[src/rtl/lcd_text_ctrl.sv]
// HD44780 4-bit character LCD controller: power-on init, byte FIFO, cursor tracking.
// Optional LCD_AUTOWRAP_EN: row wrap after the last column, and 0x0A acts as newline.
module lcd_text_ctrl #(
    parameter int CLK_MHZ    = 50,
    parameter int FIFO_DEPTH = 16,
    parameter int COLS       = 16,
    parameter int ROWS       = 2
) (
    input  logic                        Clock,
    input  logic                        Reset,
    input  logic                        in_valid,
    output logic                        in_ready,
    input  logic [7:0]                  in_data,
    input  logic                        in_cmd,
    output logic                        idle,
    output logic [$clog2(FIFO_DEPTH):0] fifo_count,
    output logic [5:0]                  cursor_col,
    output logic                        cursor_row,
    output logic                        LCD_E,
    output logic                        LCD_RS,
    output logic                        LCD_RW,
    output logic [3:0]                  SF_D,
    output logic                        SF_CE0
);
    localparam int AW = $clog2(FIFO_DEPTH);

    function automatic logic [31:0] cyc_of(input longint t_ns);
        longint v;
        v = (t_ns * longint'(CLK_MHZ) + longint'(999)) / longint'(1000);
        if (v < longint'(1)) v = longint'(1);
        return v[31:0];
    endfunction

    localparam logic [31:0] T_SU     = cyc_of(40);
    localparam logic [31:0] T_EH     = cyc_of(230);
    localparam logic [31:0] T_1US    = cyc_of(1000);
    localparam logic [31:0] T_40US   = cyc_of(40000);
    localparam logic [31:0] T_100US  = cyc_of(100000);
    localparam logic [31:0] T_4MS    = cyc_of(4100000);
    localparam logic [31:0] T_15MS   = cyc_of(15000000);
    localparam logic [31:0] T_164MS  = cyc_of(1640000);
    localparam logic [AW:0] FULL_CNT = (AW+1)'(FIFO_DEPTH);
    localparam logic [5:0]  LAST_COL = 6'(COLS - 1);

    // Power-on sequence as {nibble_only, value}; nibble-only steps send value[3:0].
    function automatic logic [8:0] init_job(input logic [3:0] idx);
        case (idx)
            4'd0, 4'd1, 4'd2: return 9'h103;
            4'd3:             return 9'h102;
            4'd4:             return 9'h028;
            4'd5:             return 9'h006;
            4'd6:             return 9'h00C;
            4'd7:             return 9'h001;
            default:          return 9'h080;
        endcase
    endfunction

    typedef enum logic [2:0] {ST_PWR, ST_SU, ST_EH, ST_WAIT, ST_IDLE} state_t;

    state_t        r_state, w_next;
    logic [31:0]   r_cnt, w_wait_len;
    logic [8:0]    r_mem [FIFO_DEPTH];
    logic [AW-1:0] r_wr_ptr, r_rd_ptr;
    logic [AW:0]   r_count;
    logic [7:0]    r_job_byte;
    logic          r_job_rs, r_job_nib, r_lo, r_init;
    logic [3:0]    r_init_idx;
    logic [5:0]    r_col;
    logic          r_row;
    logic          r_lcd_e, r_lcd_rs;
    logic [3:0]    r_sf_d;

    logic          w_push, w_pop, w_load, w_lo, w_done;
    logic [8:0]    w_head, w_init_job;
    logic [7:0]    w_ld_byte, w_wrap_addr;
    logic          w_ld_rs, w_ld_nib;
    logic [3:0]    w_ld_idx;

    assign in_ready    = (r_count < FULL_CNT);
    assign w_push      = in_valid && in_ready;
    assign w_head      = r_mem[r_rd_ptr];
    assign w_wrap_addr = (ROWS == 2 && !r_row) ? 8'hC0 : 8'h80;

    always_ff @(posedge Clock) begin
        if (w_push) r_mem[r_wr_ptr] <= {in_cmd, in_data};
    end

    always_ff @(posedge Clock) begin
        if (Reset) begin
            r_wr_ptr <= '0;
            r_rd_ptr <= '0;
            r_count  <= '0;
        end else begin
            if (w_push) r_wr_ptr <= r_wr_ptr + 1'b1;
            if (w_pop)  r_rd_ptr <= r_rd_ptr + 1'b1;
            case ({w_push, w_pop})
                2'b10:   r_count <= r_count + 1'b1;
                2'b01:   r_count <= r_count - 1'b1;
                default: ;
            endcase
        end
    end

    // Wait following the nibble just strobed.
    always_comb begin
        w_wait_len = T_40US;
        if (r_job_nib) begin
            if (r_init_idx == 4'd0)      w_wait_len = T_4MS;
            else if (r_init_idx == 4'd1) w_wait_len = T_100US;
        end else if (!r_lo) begin
            w_wait_len = T_1US;
        end else if (!r_job_rs && (r_job_byte == 8'h01 || r_job_byte == 8'h02)) begin
            w_wait_len = T_164MS;
        end
    end

    always_comb begin
        w_next     = r_state;
        w_pop      = 1'b0;
        w_load     = 1'b0;
        w_lo       = 1'b0;
        w_done     = 1'b0;
        w_ld_byte  = r_job_byte;
        w_ld_rs    = r_job_rs;
        w_ld_nib   = r_job_nib;
        w_ld_idx   = r_init_idx;
        w_init_job = init_job(r_init_idx + 4'd1);
        case (r_state)
            ST_PWR: begin
                if (r_cnt == T_15MS - 32'd1) begin
                    w_next   = ST_SU;
                    w_load   = 1'b1;
                    w_ld_idx = 4'd0;
                    w_ld_rs  = 1'b0;
                    {w_ld_nib, w_ld_byte} = init_job(4'd0);
                end
            end
            ST_SU:   if (r_cnt == T_SU - 32'd1) w_next = ST_EH;
            ST_EH:   if (r_cnt == T_EH - 32'd1) w_next = ST_WAIT;
            ST_WAIT: begin
                if (r_cnt == w_wait_len - 32'd1) begin
                    if (!r_job_nib && !r_lo) begin
                        w_next = ST_SU;
                        w_lo   = 1'b1;
                    end else begin
                        w_done = 1'b1;
                        if (r_init && r_init_idx != 4'd8) begin
                            w_next   = ST_SU;
                            w_load   = 1'b1;
                            w_ld_idx = r_init_idx + 4'd1;
                            w_ld_rs  = 1'b0;
                            {w_ld_nib, w_ld_byte} = w_init_job;
                        end
`ifdef LCD_AUTOWRAP_EN
                        else if (r_job_rs && r_col == LAST_COL) begin
                            w_next    = ST_SU;
                            w_load    = 1'b1;
                            w_ld_nib  = 1'b0;
                            w_ld_rs   = 1'b0;
                            w_ld_byte = w_wrap_addr;
                        end
`endif
                        else begin
                            w_next = ST_IDLE;
                        end
                    end
                end
            end
            ST_IDLE: begin
                if (r_count != '0) begin
                    w_pop     = 1'b1;
                    w_next    = ST_SU;
                    w_load    = 1'b1;
                    w_ld_nib  = 1'b0;
                    w_ld_rs   = !w_head[8];
                    w_ld_byte = w_head[7:0];
`ifdef LCD_AUTOWRAP_EN
                    // Newline is never written; it becomes a set-DDRAM to the next row start.
                    if (!w_head[8] && w_head[7:0] == 8'h0A) begin
                        w_ld_rs   = 1'b0;
                        w_ld_byte = w_wrap_addr;
                    end
`endif
                end
            end
            default: w_next = ST_PWR;
        endcase
    end

    always_ff @(posedge Clock) begin
        if (Reset) begin
            r_state    <= ST_PWR;
            r_cnt      <= '0;
            r_job_byte <= '0;
            r_job_rs   <= 1'b0;
            r_job_nib  <= 1'b0;
            r_lo       <= 1'b0;
            r_init     <= 1'b1;
            r_init_idx <= '0;
            r_col      <= '0;
            r_row      <= 1'b0;
            r_lcd_e    <= 1'b0;
            r_lcd_rs   <= 1'b0;
            r_sf_d     <= '0;
        end else begin
            r_state <= w_next;
            r_cnt   <= (w_next != r_state) ? '0 : r_cnt + 32'd1;
            r_lcd_e <= (w_next == ST_EH);
            if (w_load) begin
                r_job_byte <= w_ld_byte;
                r_job_rs   <= w_ld_rs;
                r_job_nib  <= w_ld_nib;
                r_init_idx <= w_ld_idx;
                r_lo       <= 1'b0;
                r_lcd_rs   <= w_ld_rs;
                r_sf_d     <= w_ld_nib ? w_ld_byte[3:0] : w_ld_byte[7:4];
            end else if (w_lo) begin
                r_lo   <= 1'b1;
                r_sf_d <= r_job_byte[3:0];
            end
            if (w_done && r_init_idx == 4'd8) r_init <= 1'b0;
            if (w_done && !r_job_nib) begin
                if (r_job_rs) begin
                    r_col <= r_col + 6'd1;
                end else if (r_job_byte == 8'h01 || r_job_byte == 8'h02) begin
                    r_col <= '0;
                    r_row <= 1'b0;
                end else if (r_job_byte[7]) begin
                    r_row <= r_job_byte[6];
                    r_col <= r_job_byte[5:0];
                end
            end
        end
    end

    assign idle       = (r_state == ST_IDLE) && (r_count == '0);
    assign fifo_count = r_count;
    assign cursor_col = r_col;
    assign cursor_row = r_row;
    assign LCD_E      = r_lcd_e;
    assign LCD_RS     = r_lcd_rs;
    assign LCD_RW     = 1'b0;
    assign SF_D       = r_sf_d;
    assign SF_CE0     = 1'b1;
endmodule
[config.mk]
export PLATFORM = asap7
export DESIGN_NAME = lcd_text_ctrl
export DESIGN_NICKNAME = d
export VERILOG_FILES = /design/src/rtl/lcd_text_ctrl.sv
export SDC_FILE = /design/constraint.sdc
export NUM_CORES = 1
export LEC_CHECK = 0
export CORE_ASPECT_RATIO = 1.25
export CORE_MARGIN = 1
export CORE_UTILIZATION = 37
export CORNER = TC
export DETAILED_ROUTE_END_ITERATION = 6
export DONT_BUFFER_PORTS = 1
export PLACE_DENSITY_LB_ADDON = 0.3
export SLEW_MARGIN = 20
export SYNTH_ARGS = -nofsm -noshare
export SYNTH_HDL_FRONTEND = slang
export SYNTH_SLANG_ARGS = --single-unit
export TNS_END_PERCENT = 10
[constraint.sdc]
# times in ps, capacitances in fF
create_clock -name Clock -period 570 [get_ports Clock]
set_clock_uncertainty 20 [all_clocks]
set_input_delay 57 -clock Clock [delete_from_list [all_inputs] [get_ports Clock]]
set_output_delay 57 -clock Clock [all_outputs]
set_load 2 [all_outputs]
Word-level counts from Yosys, hierarchy flattened
Memory sizes are Yosys's and may differ from the RTL's. A register that Yosys moved wholly into a read port is not among the register bits. Cells that the tools add are included.

$add $sub $neg: 8. $lt $le $gt $ge: 1. Equal/unequal tests: 22. Mux-type cells: 63. Bitwise logic cells: 1. Reductions and logical operators: 28.

Operators with widths (number): 2-to-1 mux 8 bit (5); 2-to-1 mux 4 bit (9); 2-to-1 mux 17 bit (2); adder 32 x 1 -> 32 bit, second input constant (1); equality test 32 x 1 -> 1 bit, second input constant (1); equality test 32 x 20 -> 1 bit, second input constant (1); equality test 32 bit (1); equality test 32 x 4 -> 1 bit, second input constant (1); 2-to-1 mux 32 bit (1); subtractor 32 x 1 -> 32 bit, second input constant (1); 2-to-1 mux 1 bit (26); case mux 8 bit (3 select lines) (1); 2-to-1 mux 3 bit (7); 2-to-1 mux 18 bit (1); 2-to-1 mux 6 bit (3); case mux 3 bit (5 select lines) (1); 2-to-1 mux 13 bit (1); adder 4 x 1 -> 4 bit, second input constant (3); != test 2 bit, second input constant (5); case mux 5 bit (2 select lines) (1); equality test 3 x 2 -> 1 bit, second input constant (3); 2-to-1 mux 9 bit (1); case mux 1 bit (3 select lines) (3); equality test 8 x 1 -> 1 bit, second input constant (1); other kinds (29) (43).

Register bits: 76. RAM bits: 144. Memory bits (read-only): 48. Input bits: 12. Output and inout port bits: 22. Word-level logic and storage cells: 140. Memories kept: 2.

Memory list: r_mem (depth 16, width 9, rd ports 1, clocked after Yosys merged registers in 1, write ports 1, line 62) `logic [8:0] r_mem [FIFO_DEPTH];`; (no name shown) (depth 8, width 6, rd ports 1, clocked after Yosys merged registers in 0, write ports 0, line 47) `case (idx)`.

Longest topological paths before layout
Gate-level depths: netlist of the first run.

Word-level depth: 12. Gate-level depth with buffers: 12. Gate-level depth less buffers: 9.

Least setup slack after synthesis of the first run
OpenSTA, ideal clock, no wires.

Kind: reg-to-reg. Start point: register r_cnt[3]. End point: register r_cnt[30]. Library setup time: 17.2 ps. Arrival: 488.0 ps. Data required time: 532.8 ps. Slack: 44.8 ps. Cell stages (with the launch flop): 10. Buffers on the path: 0. Period minus slack after synthesis: 525.2 ps. Path through: DFFHQNx1 -> OR4x1 -> OR5x1 -> OR5x1 -> OR3x1 -> OR3x1 -> OR3x1 -> OR4x1 -> XOR2x2 -> AND2x2.

Cells in the longest elaborated chain, start to end: 5. Elaborated cells between the ends (all ways): 12. Those cells by class: 1 x add/sub; 5 x eq/ne; 5 x mux; 1 x reduce/logical.

RTL lines: start, declared (line 61) `logic [31:0] r_cnt, w_wait_len;`; start signal, assigned (line 207) `r_cnt <= (w_next != r_state) ? '0 : r_cnt + 32'd1;`; equality test 32 bit (tied with other cells) (line 141) `if (r_cnt == w_wait_len - 32'd1) begin`; 2-to-1 mux 3 bit, on equally long branches; case mux 3 bit (5 select lines) (line 128) `case (r_state)`; != test 3 bit (line 207); OR reduction 2 bit (no line).

Parallel ways exist; a longest one is shown, timed or not. A chain may end at the register's enable or synchronous reset.

Final worst setup path of the first run
Start point: register r_job_byte[3]. End point: register r_cnt[27].

Cells in the longest elaborated chain, start to end: 12. Elaborated cells between the ends (all ways): 13. Those cells by class: 1 x add/sub; 4 x eq/ne; 5 x mux; 3 x reduce/logical.

RTL lines: start, declared (line 65) `logic [7:0] r_job_byte;`; start signal, assigned (line 210) `r_job_byte <= w_ld_byte;`; equality test 8 x 1 -> 1 bit or equality test 8 x 2 -> 1 bit (tied branches) (line 112) `end else if (!r_job_rs && (r_job_byte == 8'h01 || r_job_byte == 8'h02)) begin`; logical OR 1 bit (*) (line 112); logical AND 1 bit (*) (line 112); 2-to-1 mux 17 bit (*) (line 112); 2-to-1 mux 17 bit (*) (line 110) `end else if (!r_lo) begin`; 2-to-1 mux 32 bit (*) (line 107) `if (r_job_nib) begin`; subtractor 32 x 1 -> 32 bit (*) (line 141); equality test 32 bit (*) (line 141); 2-to-1 mux 3 bit (*) (line 141); case mux 3 bit (5 select lines) (*) (line 128); != test 3 bit (*) (line 207); OR reduction 2 bit (no line) (*).

Every way passes the cells marked *; elsewhere a longest branch is shown, timed or not.

==> results.yml, run 1 <==
run_status:
  outcome: "completed"
clock_tree:
  clk-insertion-delay-late_ps: 83
  path_clk_slew_ps: 16
  cts.sink_count: 224
  post_cts.resized_instances: 0
  cts_htree_levels: 1
  cts_tree: "done"
  cts-buffers-inserted: 15
  root_buffer: "BUFx8"
  max-clock-path-buffers: 3
yosys:
  synth.cell_area_sq_um: 172.9
  synth_area_per_cell_sq_um: 0.1236
  synth_largest_type_area_fraction_pct: 37.79
  gate_count_after_technology_mapping: 1398
  synth.most_common_cell: "DFFHQNx1"
  synth_async_sr_flop_share_pct: 0
  synth_warnings: 1
  synth_top_cells_by_count: "224 x DFFHQNx1, 172 x NAND2x1, 127 x AO21x1, 124 x INVx1, 103 x BUFx2"
  synth-seq-area-share_pct: 37.79
  synthDominantAreaCellType: "DFFHQNx1"
  commonest_register_cell_after_synthesis: "DFFHQNx1"
  post_synthesis_net_count: 1411
  register_bit_count_reported_by_yosys: 224
  yosys.cell_types.count: 39
  synthTopCellsByArea: "DFFHQNx1 38%, NAND2x1 8.7%, AO21x1 6.4%"
finish:
  drive_gt1_share_pct: 26.41
  multi_input_logic_area_sq_um: 94.52
  register_area_sq_um: 65.35
  flow.area_growth_from_synthesis_pct: 4.428
  num-fill-cells: 2227
  nNetsFinal: 1368
  diodes: 0
sta:
  setup_viol: 0
  final_critical_path_setup_slack_ps: 30.54
  max_freq_mhz: 1854
  slew_violations: 0
  worstMarginPinSlew_ps: 185.6
  finalWorstPathRequiredPeriod_ps: 539.5
  unrepaired_setup_endpoints_after_global_routing: "no"
  fin_tns_setup_ps: 0
  finalCritPeriodShare_pct: 94.64
  final-hold-violation-count: 0
  slew_headroom_pct: 42.01
worst_setup_path:
  setup.worst_path.end_class: "flip-flop"
  criticalPathCategory: "flip-flop to flip-flop"
  reg2reg_from: "r_job_byte[3]"
  critical_path.max_fanout: 17
  critPathLaunchType: "flip-flop"
  r2r_end: "r_cnt[27]"
  critical_path_arrival_ps: 594
  worst-endpoint-required_ps: 624
  minimum_setup_slack_among_reg_to_reg_paths_ps: 31
  reg2regPathDepth: 10
route:
  detail_route.wl_per_cell_um: 2.382
  drt_drc_violations_left: 0
  vias_per_cell: 7.627
  dr_iter_0_viols: 259
  drtAntennaViolNets: 0
  routed-via-count: 11750
  drt-total-wl_mm: 3.670
  detailedRoute.firstPassIterationCount: 4
pwr:
  total_power_mw: 1.048
  vdd_ir_drop_max_v: 0.002921
  leakage_component_of_the_power_nw: 181.1
  power_density_nw_per_um2: 5808
run:
  cap_viol_max_count: 0
floorplanning:
  initial_core_utilization_pct: 37.31
  dieHeight_um: 26.17
  fp-row-count: 89
  die_area_sq_um: 558.2
  chipWidth_um: 21.33
  coreArea_sq_um: 463.3
  boundaryPins: 34
placed_design:
  dpl.hpwl_mm: 2.484
  io_buffer_count: 0
  pre_cts_slack_ps: 37.64
  final_replace_weighted_congestion: 0.5772
global_route:
  first_global_vias: 10420
  grt-ovfl-total: 0
  largest_net_degree_at_the_start_of_global_routing: 70
  grt_first_pass_wirelength_mm: 5.593
  global_route.usage.total_pct: 7.773
worst_hold_path:
  timing.hold.worst_path_depth: 2
  timing.hold.worst.start: "in_cmd"
  hold_path_end: "r_mem[1][8]"
  min_path_type: "primary input to flip-flop"
==> layout make-up <==
class / count / area share (%)
clock buffers: 21 / 2.988
clock inverters: 4 / 0.4523
inverters: 124 / 3.005
multi-input cells: 945 / 52.36
flip-flops and latches: 224 / 36.20
well taps: 178 / 2.875
tie cells: 2 / 0.04846
repair buffers: 43 / 2.068
==> layer usage <==
metal / vias up / global-route usage (%) / wire (um)
M1: 4682 / - / -
M4: 57 / 1.072 / 188
M7: - / 0 / 0
M5: 0 / 1.447 / 74
M6: 0 / 0 / 0
M2: 6574 / 17.45 / 1479
M3: 440 / 17.36 / 1927
==> worst max path at each step <==
stage             startpoint        end
2_1_floorplan       r_cnt[3]  r_cnt[30]
3_3_place_gp   r_job_byte[3]  r_cnt[31]
3_5_place_dp   r_job_byte[3]  r_cnt[31]
4_1_cts        r_job_byte[3]  r_cnt[28]
5_1_grt        r_job_byte[3]  r_cnt[27]
6_report       r_job_byte[3]  r_cnt[27]
==> registers in the layout (all words and copies together), names as in the netlist, named ones only <==
register and count:
r_mem 144, r_cnt 32, r_job_byte 8, cursor_col 6, fifo_count 5, SF_D 4, r_init_idx 4, r_rd_ptr 4
r_wr_ptr 4, r_state 3, LCD_E 1, LCD_RS 1, cursor_row 1, r_init 1, r_job_nib 1, r_lo 1
==> where the power goes <==
group | switching [mW] | internal (mW)
Clock | 0.174 | 0.202
Sequential | 0.0267 | 0.525
Combinational | 0.0493 | 0.0710
Total | 0.250 | 0.798
==> per-stage QoR <==
stage	area (sq um)	hold slack (ps)	instances	util [%]
floorplan	172.9	39.01	1398	-
global placement	173.3	34.21	1502	37.41
detailed placement	173.3	34.50	1502	37.41
global route	180.5	0.1986	1541	38.97
finish	180.5	3.018	1541	38.97
CTS	180.5	0.7362	1541	38.97
==> cells by family (layout without fill, tap and decap cells) <==
family          Yosys count  after routing  synth area share [%]
simple gates            551            551                 29.07
other cells               2              2               0.05061
fa+ha+maj                 2              2                0.1940
flops                   224            224                 37.79
xor+xnor                 28             28                 2.598
compound gates          364            364                 22.82
buf+inv                 227            192                 7.481
==> critical path, stage by stage, from the launching register on <==
cell	delay, ps
DFFHQNx1	70
AND4x1	59
AND5x1	57
NOR3x1	29
OR5x1	48
OR5x1	65
AO21x1	38
AND2x2	25
OA221x2	55
BUFx6f	34
AND2x2	24
==> placed cells by master (no fill, tap or decap), types with 18 or more instances in the layout <==
cell type / count
DFFHQNx1: 223
NAND2x1: 172
AO21x1: 127
INVx1: 124
OA21x2: 98
NOR2x1: 86
OA211x2: 79
AND3x1: 78
OR3x1: 70
AND2x2: 49
AND4x1: 29
BUFx3: 27
OR2x2: 20
OAI21x1: 18
==> what timing repair did <==
action	CTS	global route
setup buffers	0	0
endpoints found under the hold margin	161	0
hold buffers	14	0
No activity file was read; power rests on OpenSTA's default activity.
==> inputs of run 2 (changes only) <==
--- a/config.mk
+++ b/config.mk
@@ -5,9 +5,10 @@
 export SDC_FILE = /design/constraint.sdc
 export NUM_CORES = 1
 export LEC_CHECK = 0
+export CAP_MARGIN = 20
 export CORE_ASPECT_RATIO = 1.25
 export CORE_MARGIN = 1
-export CORE_UTILIZATION = 37
+export CORE_UTILIZATION = 32
 export CORNER = TC
 export DETAILED_ROUTE_END_ITERATION = 6
 export DONT_BUFFER_PORTS = 1
==> run 2 against run 1 <==
Compared with the run above: largest power group unchanged; sequential power hardly changed; first-iteration DRC count is 2.3% higher; highest routed layer unchanged; critical path type unchanged; power is 0.53% lower; worst hold slack better by 0.25 ps; worst setup slack worse by 5.5 ps; critical endpoint is now r_cnt[19]; largest cell class unchanged.
==> results.yml, run 2 (synthesized netlist as in run 1, its figures left out) <==
worst_hold_path:
  hold_path_end: "r_mem[10][4]"
  timing.hold.worst.start: "in_data[4]"
  timing.hold.worst_path_depth: 2
  min_path_type: "primary input to flip-flop"
floorplanning:
  fp-row-count: 95
  dieHeight_um: 27.99
  boundaryPins: 34
  chipWidth_um: 22.79
  die_area_sq_um: 637.7
  coreArea_sq_um: 531.9
  initial_core_utilization_pct: 32.50
worst_setup_path:
  longest_individual_stage_delay_on_the_worst_path_ps: 70
  setup.worst_path.end_class: "flip-flop"
  r2r_end: "r_cnt[19]"
  critPathLaunchType: "flip-flop"
  criticalPathCategory: "flip-flop to flip-flop"
  critical_path.max_fanout: 18
  reg2reg_from: "r_job_byte[3]"
  cp_slowest_cell: "DFFHQNx1"
  reg2regPathDepth: 10
  worst-endpoint-required_ps: 625
  minimum_setup_slack_among_reg_to_reg_paths_ps: 25
  critical_path.cell_chain: "AND4x1 > AND5x1 > NOR3x1 > OR5x1 > OR5x1 > AO21x1 > AND2x2 > OA221x2 > BUFx6f > AND2x2"
  critical_path_arrival_ps: 600
route:
  detail_route.wl_per_cell_um: 2.432
  drt-total-wl_mm: 3.794
  wl_m3_mm: 1.962
  routed-via-count: 11830
  drt_drc_violations_left: 0
  drt-m2-wl_mm: 1.542
  vias_per_cell: 7.583
  drtAntennaViolNets: 0
  highest-signal-layer: "M5"
  routed_m4_length_um: 231
  dr_iter_0_viols: 265
  detailedRoute.firstPassIterationCount: 4
global_route:
  grt-ovfl-total: 0
  largest_net_degree_at_the_start_of_global_routing: 54
  global_route.usage.total_pct: 6.977
  first_global_vias: 10380
  grt_first_pass_wirelength_mm: 5.710
placed_design:
  dpl.hpwl_mm: 2.540
  final_replace_weighted_congestion: 0.5519
  io_buffer_count: 0
  dp.cells: 1513
finish:
  nNetsFinal: 1375
  num-fill-cells: 2481
  diodes: 0
  number_of_flip_flops_under_the_largest_register_name: 144
  most-common-layout-cells: "223 x DFFHQNx1, 172 x NAND2x1, 127 x AO21x1"
  largestRegisters: "r_mem x144, r_cnt x32, r_job_byte x8"
  flow.area_growth_from_synthesis_pct: 4.614
  largest-register: "r_mem"
  mostFrequentLayoutCell: "DFFHQNx1"
  post_layout_nonfiller_instances: 1560
  drive_gt1_share_pct: 26.79
clock_tree:
  cts.sink_count: 224
  max-clock-path-buffers: 3
  cts_setup_buffers: 0
  cts-buffers-inserted: 15
  path_clk_slew_ps: 19
  clk-insertion-delay-late_ps: 85
  cts_htree_levels: 1
  cts_tree: "done"
  root_buffer: "BUFx8"
pwr:
  power.share.switching_pct: 24.41
  pwr-share-comb_pct: 11.8
  power.sequential.fraction_pct: 52.9
  power_density_nw_per_um2: 5767
  clock_power_share_pct: 35.3
  leakage_component_of_the_power_nw: 181.2
  power_report.internal_total_mw: 0.7881
  vdd_ir_drop_max_v: 0.002842
  switchingPower_mw: 0.2545
run:
  cap_viol_max_count: 0
sta:
  slew_violations: 0
  finalCritPeriodShare_pct: 95.60
  slew_headroom_pct: 37.51
  fin_tns_setup_ps: 0
  max_freq_mhz: 1835
  setup_viol: 0
  unrepaired_setup_endpoints_after_global_routing: "no"
  finalWorstPathRequiredPeriod_ps: 544.9
  final-hold-violation-count: 0
  worstMarginPinSlew_ps: 200.0
run_status:
  outcome: "completed"
run 2: final cells by class:
class	instances	area [sq um]	area share, %
clock buffer	20	5.045	2.790
tie	2	0.08748	0.04838
clock inverter	5	0.5832	0.3225
tap	190	5.540	3.064
timing repair buffer	50	4.287	2.370
sequential	224	65.35	36.14
multi-input combinational	945	94.52	52.27
inverter	124	5.424	2.999
run 2: power by group through the flow:
stage               combinational (mW)  clock [mW]  sequential, mW
CTS                              0.123       0.373           0.552
detailed placement               0.112           0           0.567
floorplan                        0.110           0           0.565
global route                     0.130       0.387           0.552
global placement                 0.111           0           0.567
finish                           0.123       0.368           0.551
run 2: stage by stage:
step                      total power, mW  utilization (%)  instance area (sq um)  setup slack, ps  hold WS [ps]
final                               1.043            34.00                  180.8            25.08         3.271
after global routing                1.069            34.00                  180.8            13.68        0.1967
after CTS                           1.049            33.97                  180.7            31.02       0.07769
after detailed placement           0.6791            32.64                  173.6            35.51         37.11
after global placement             0.6782            32.64                  173.6            42.94         37.10
after floorplan                    0.6742                -                  172.9            44.85         39.01
run 2: per-layer routing:
layer,up-vias,GRT usage [%]
M2,6619,16.36
M4,50,1.134
M7,-,0
M1,4696,-
M5,0,0.9796
M3,464,15.10
M6,0,0
run 2: what timing repair did:
action                                 in CTS  in global routing
resized for setup                           0                  0
hold buffers                               20                  2
endpoints found under the hold margin     155                  3
run 2: how the worst max path moves through the flow:
stage,slack [ps],cells after the start,endpoint,start
global placement,43,10,r_cnt[31],r_job_byte[3]
CTS,31,10,r_cnt[30],r_job_byte[3]
detailed placement,36,10,r_cnt[31],r_job_byte[3]
finish,25,10,r_cnt[19],r_job_byte[3]
global route,14,10,r_cnt[31],r_job_byte[3]
floorplan,45,9,r_cnt[30],r_cnt[3]
run 2: worst max-delay path: cells and delay by family (launching register included):
kind	cells	cell delay, ps
AND/OR/NAND/NOR	7	305
AO/OA/AOI/OAI	2	99
buffers and inverters	1	36
flip-flops	1	70
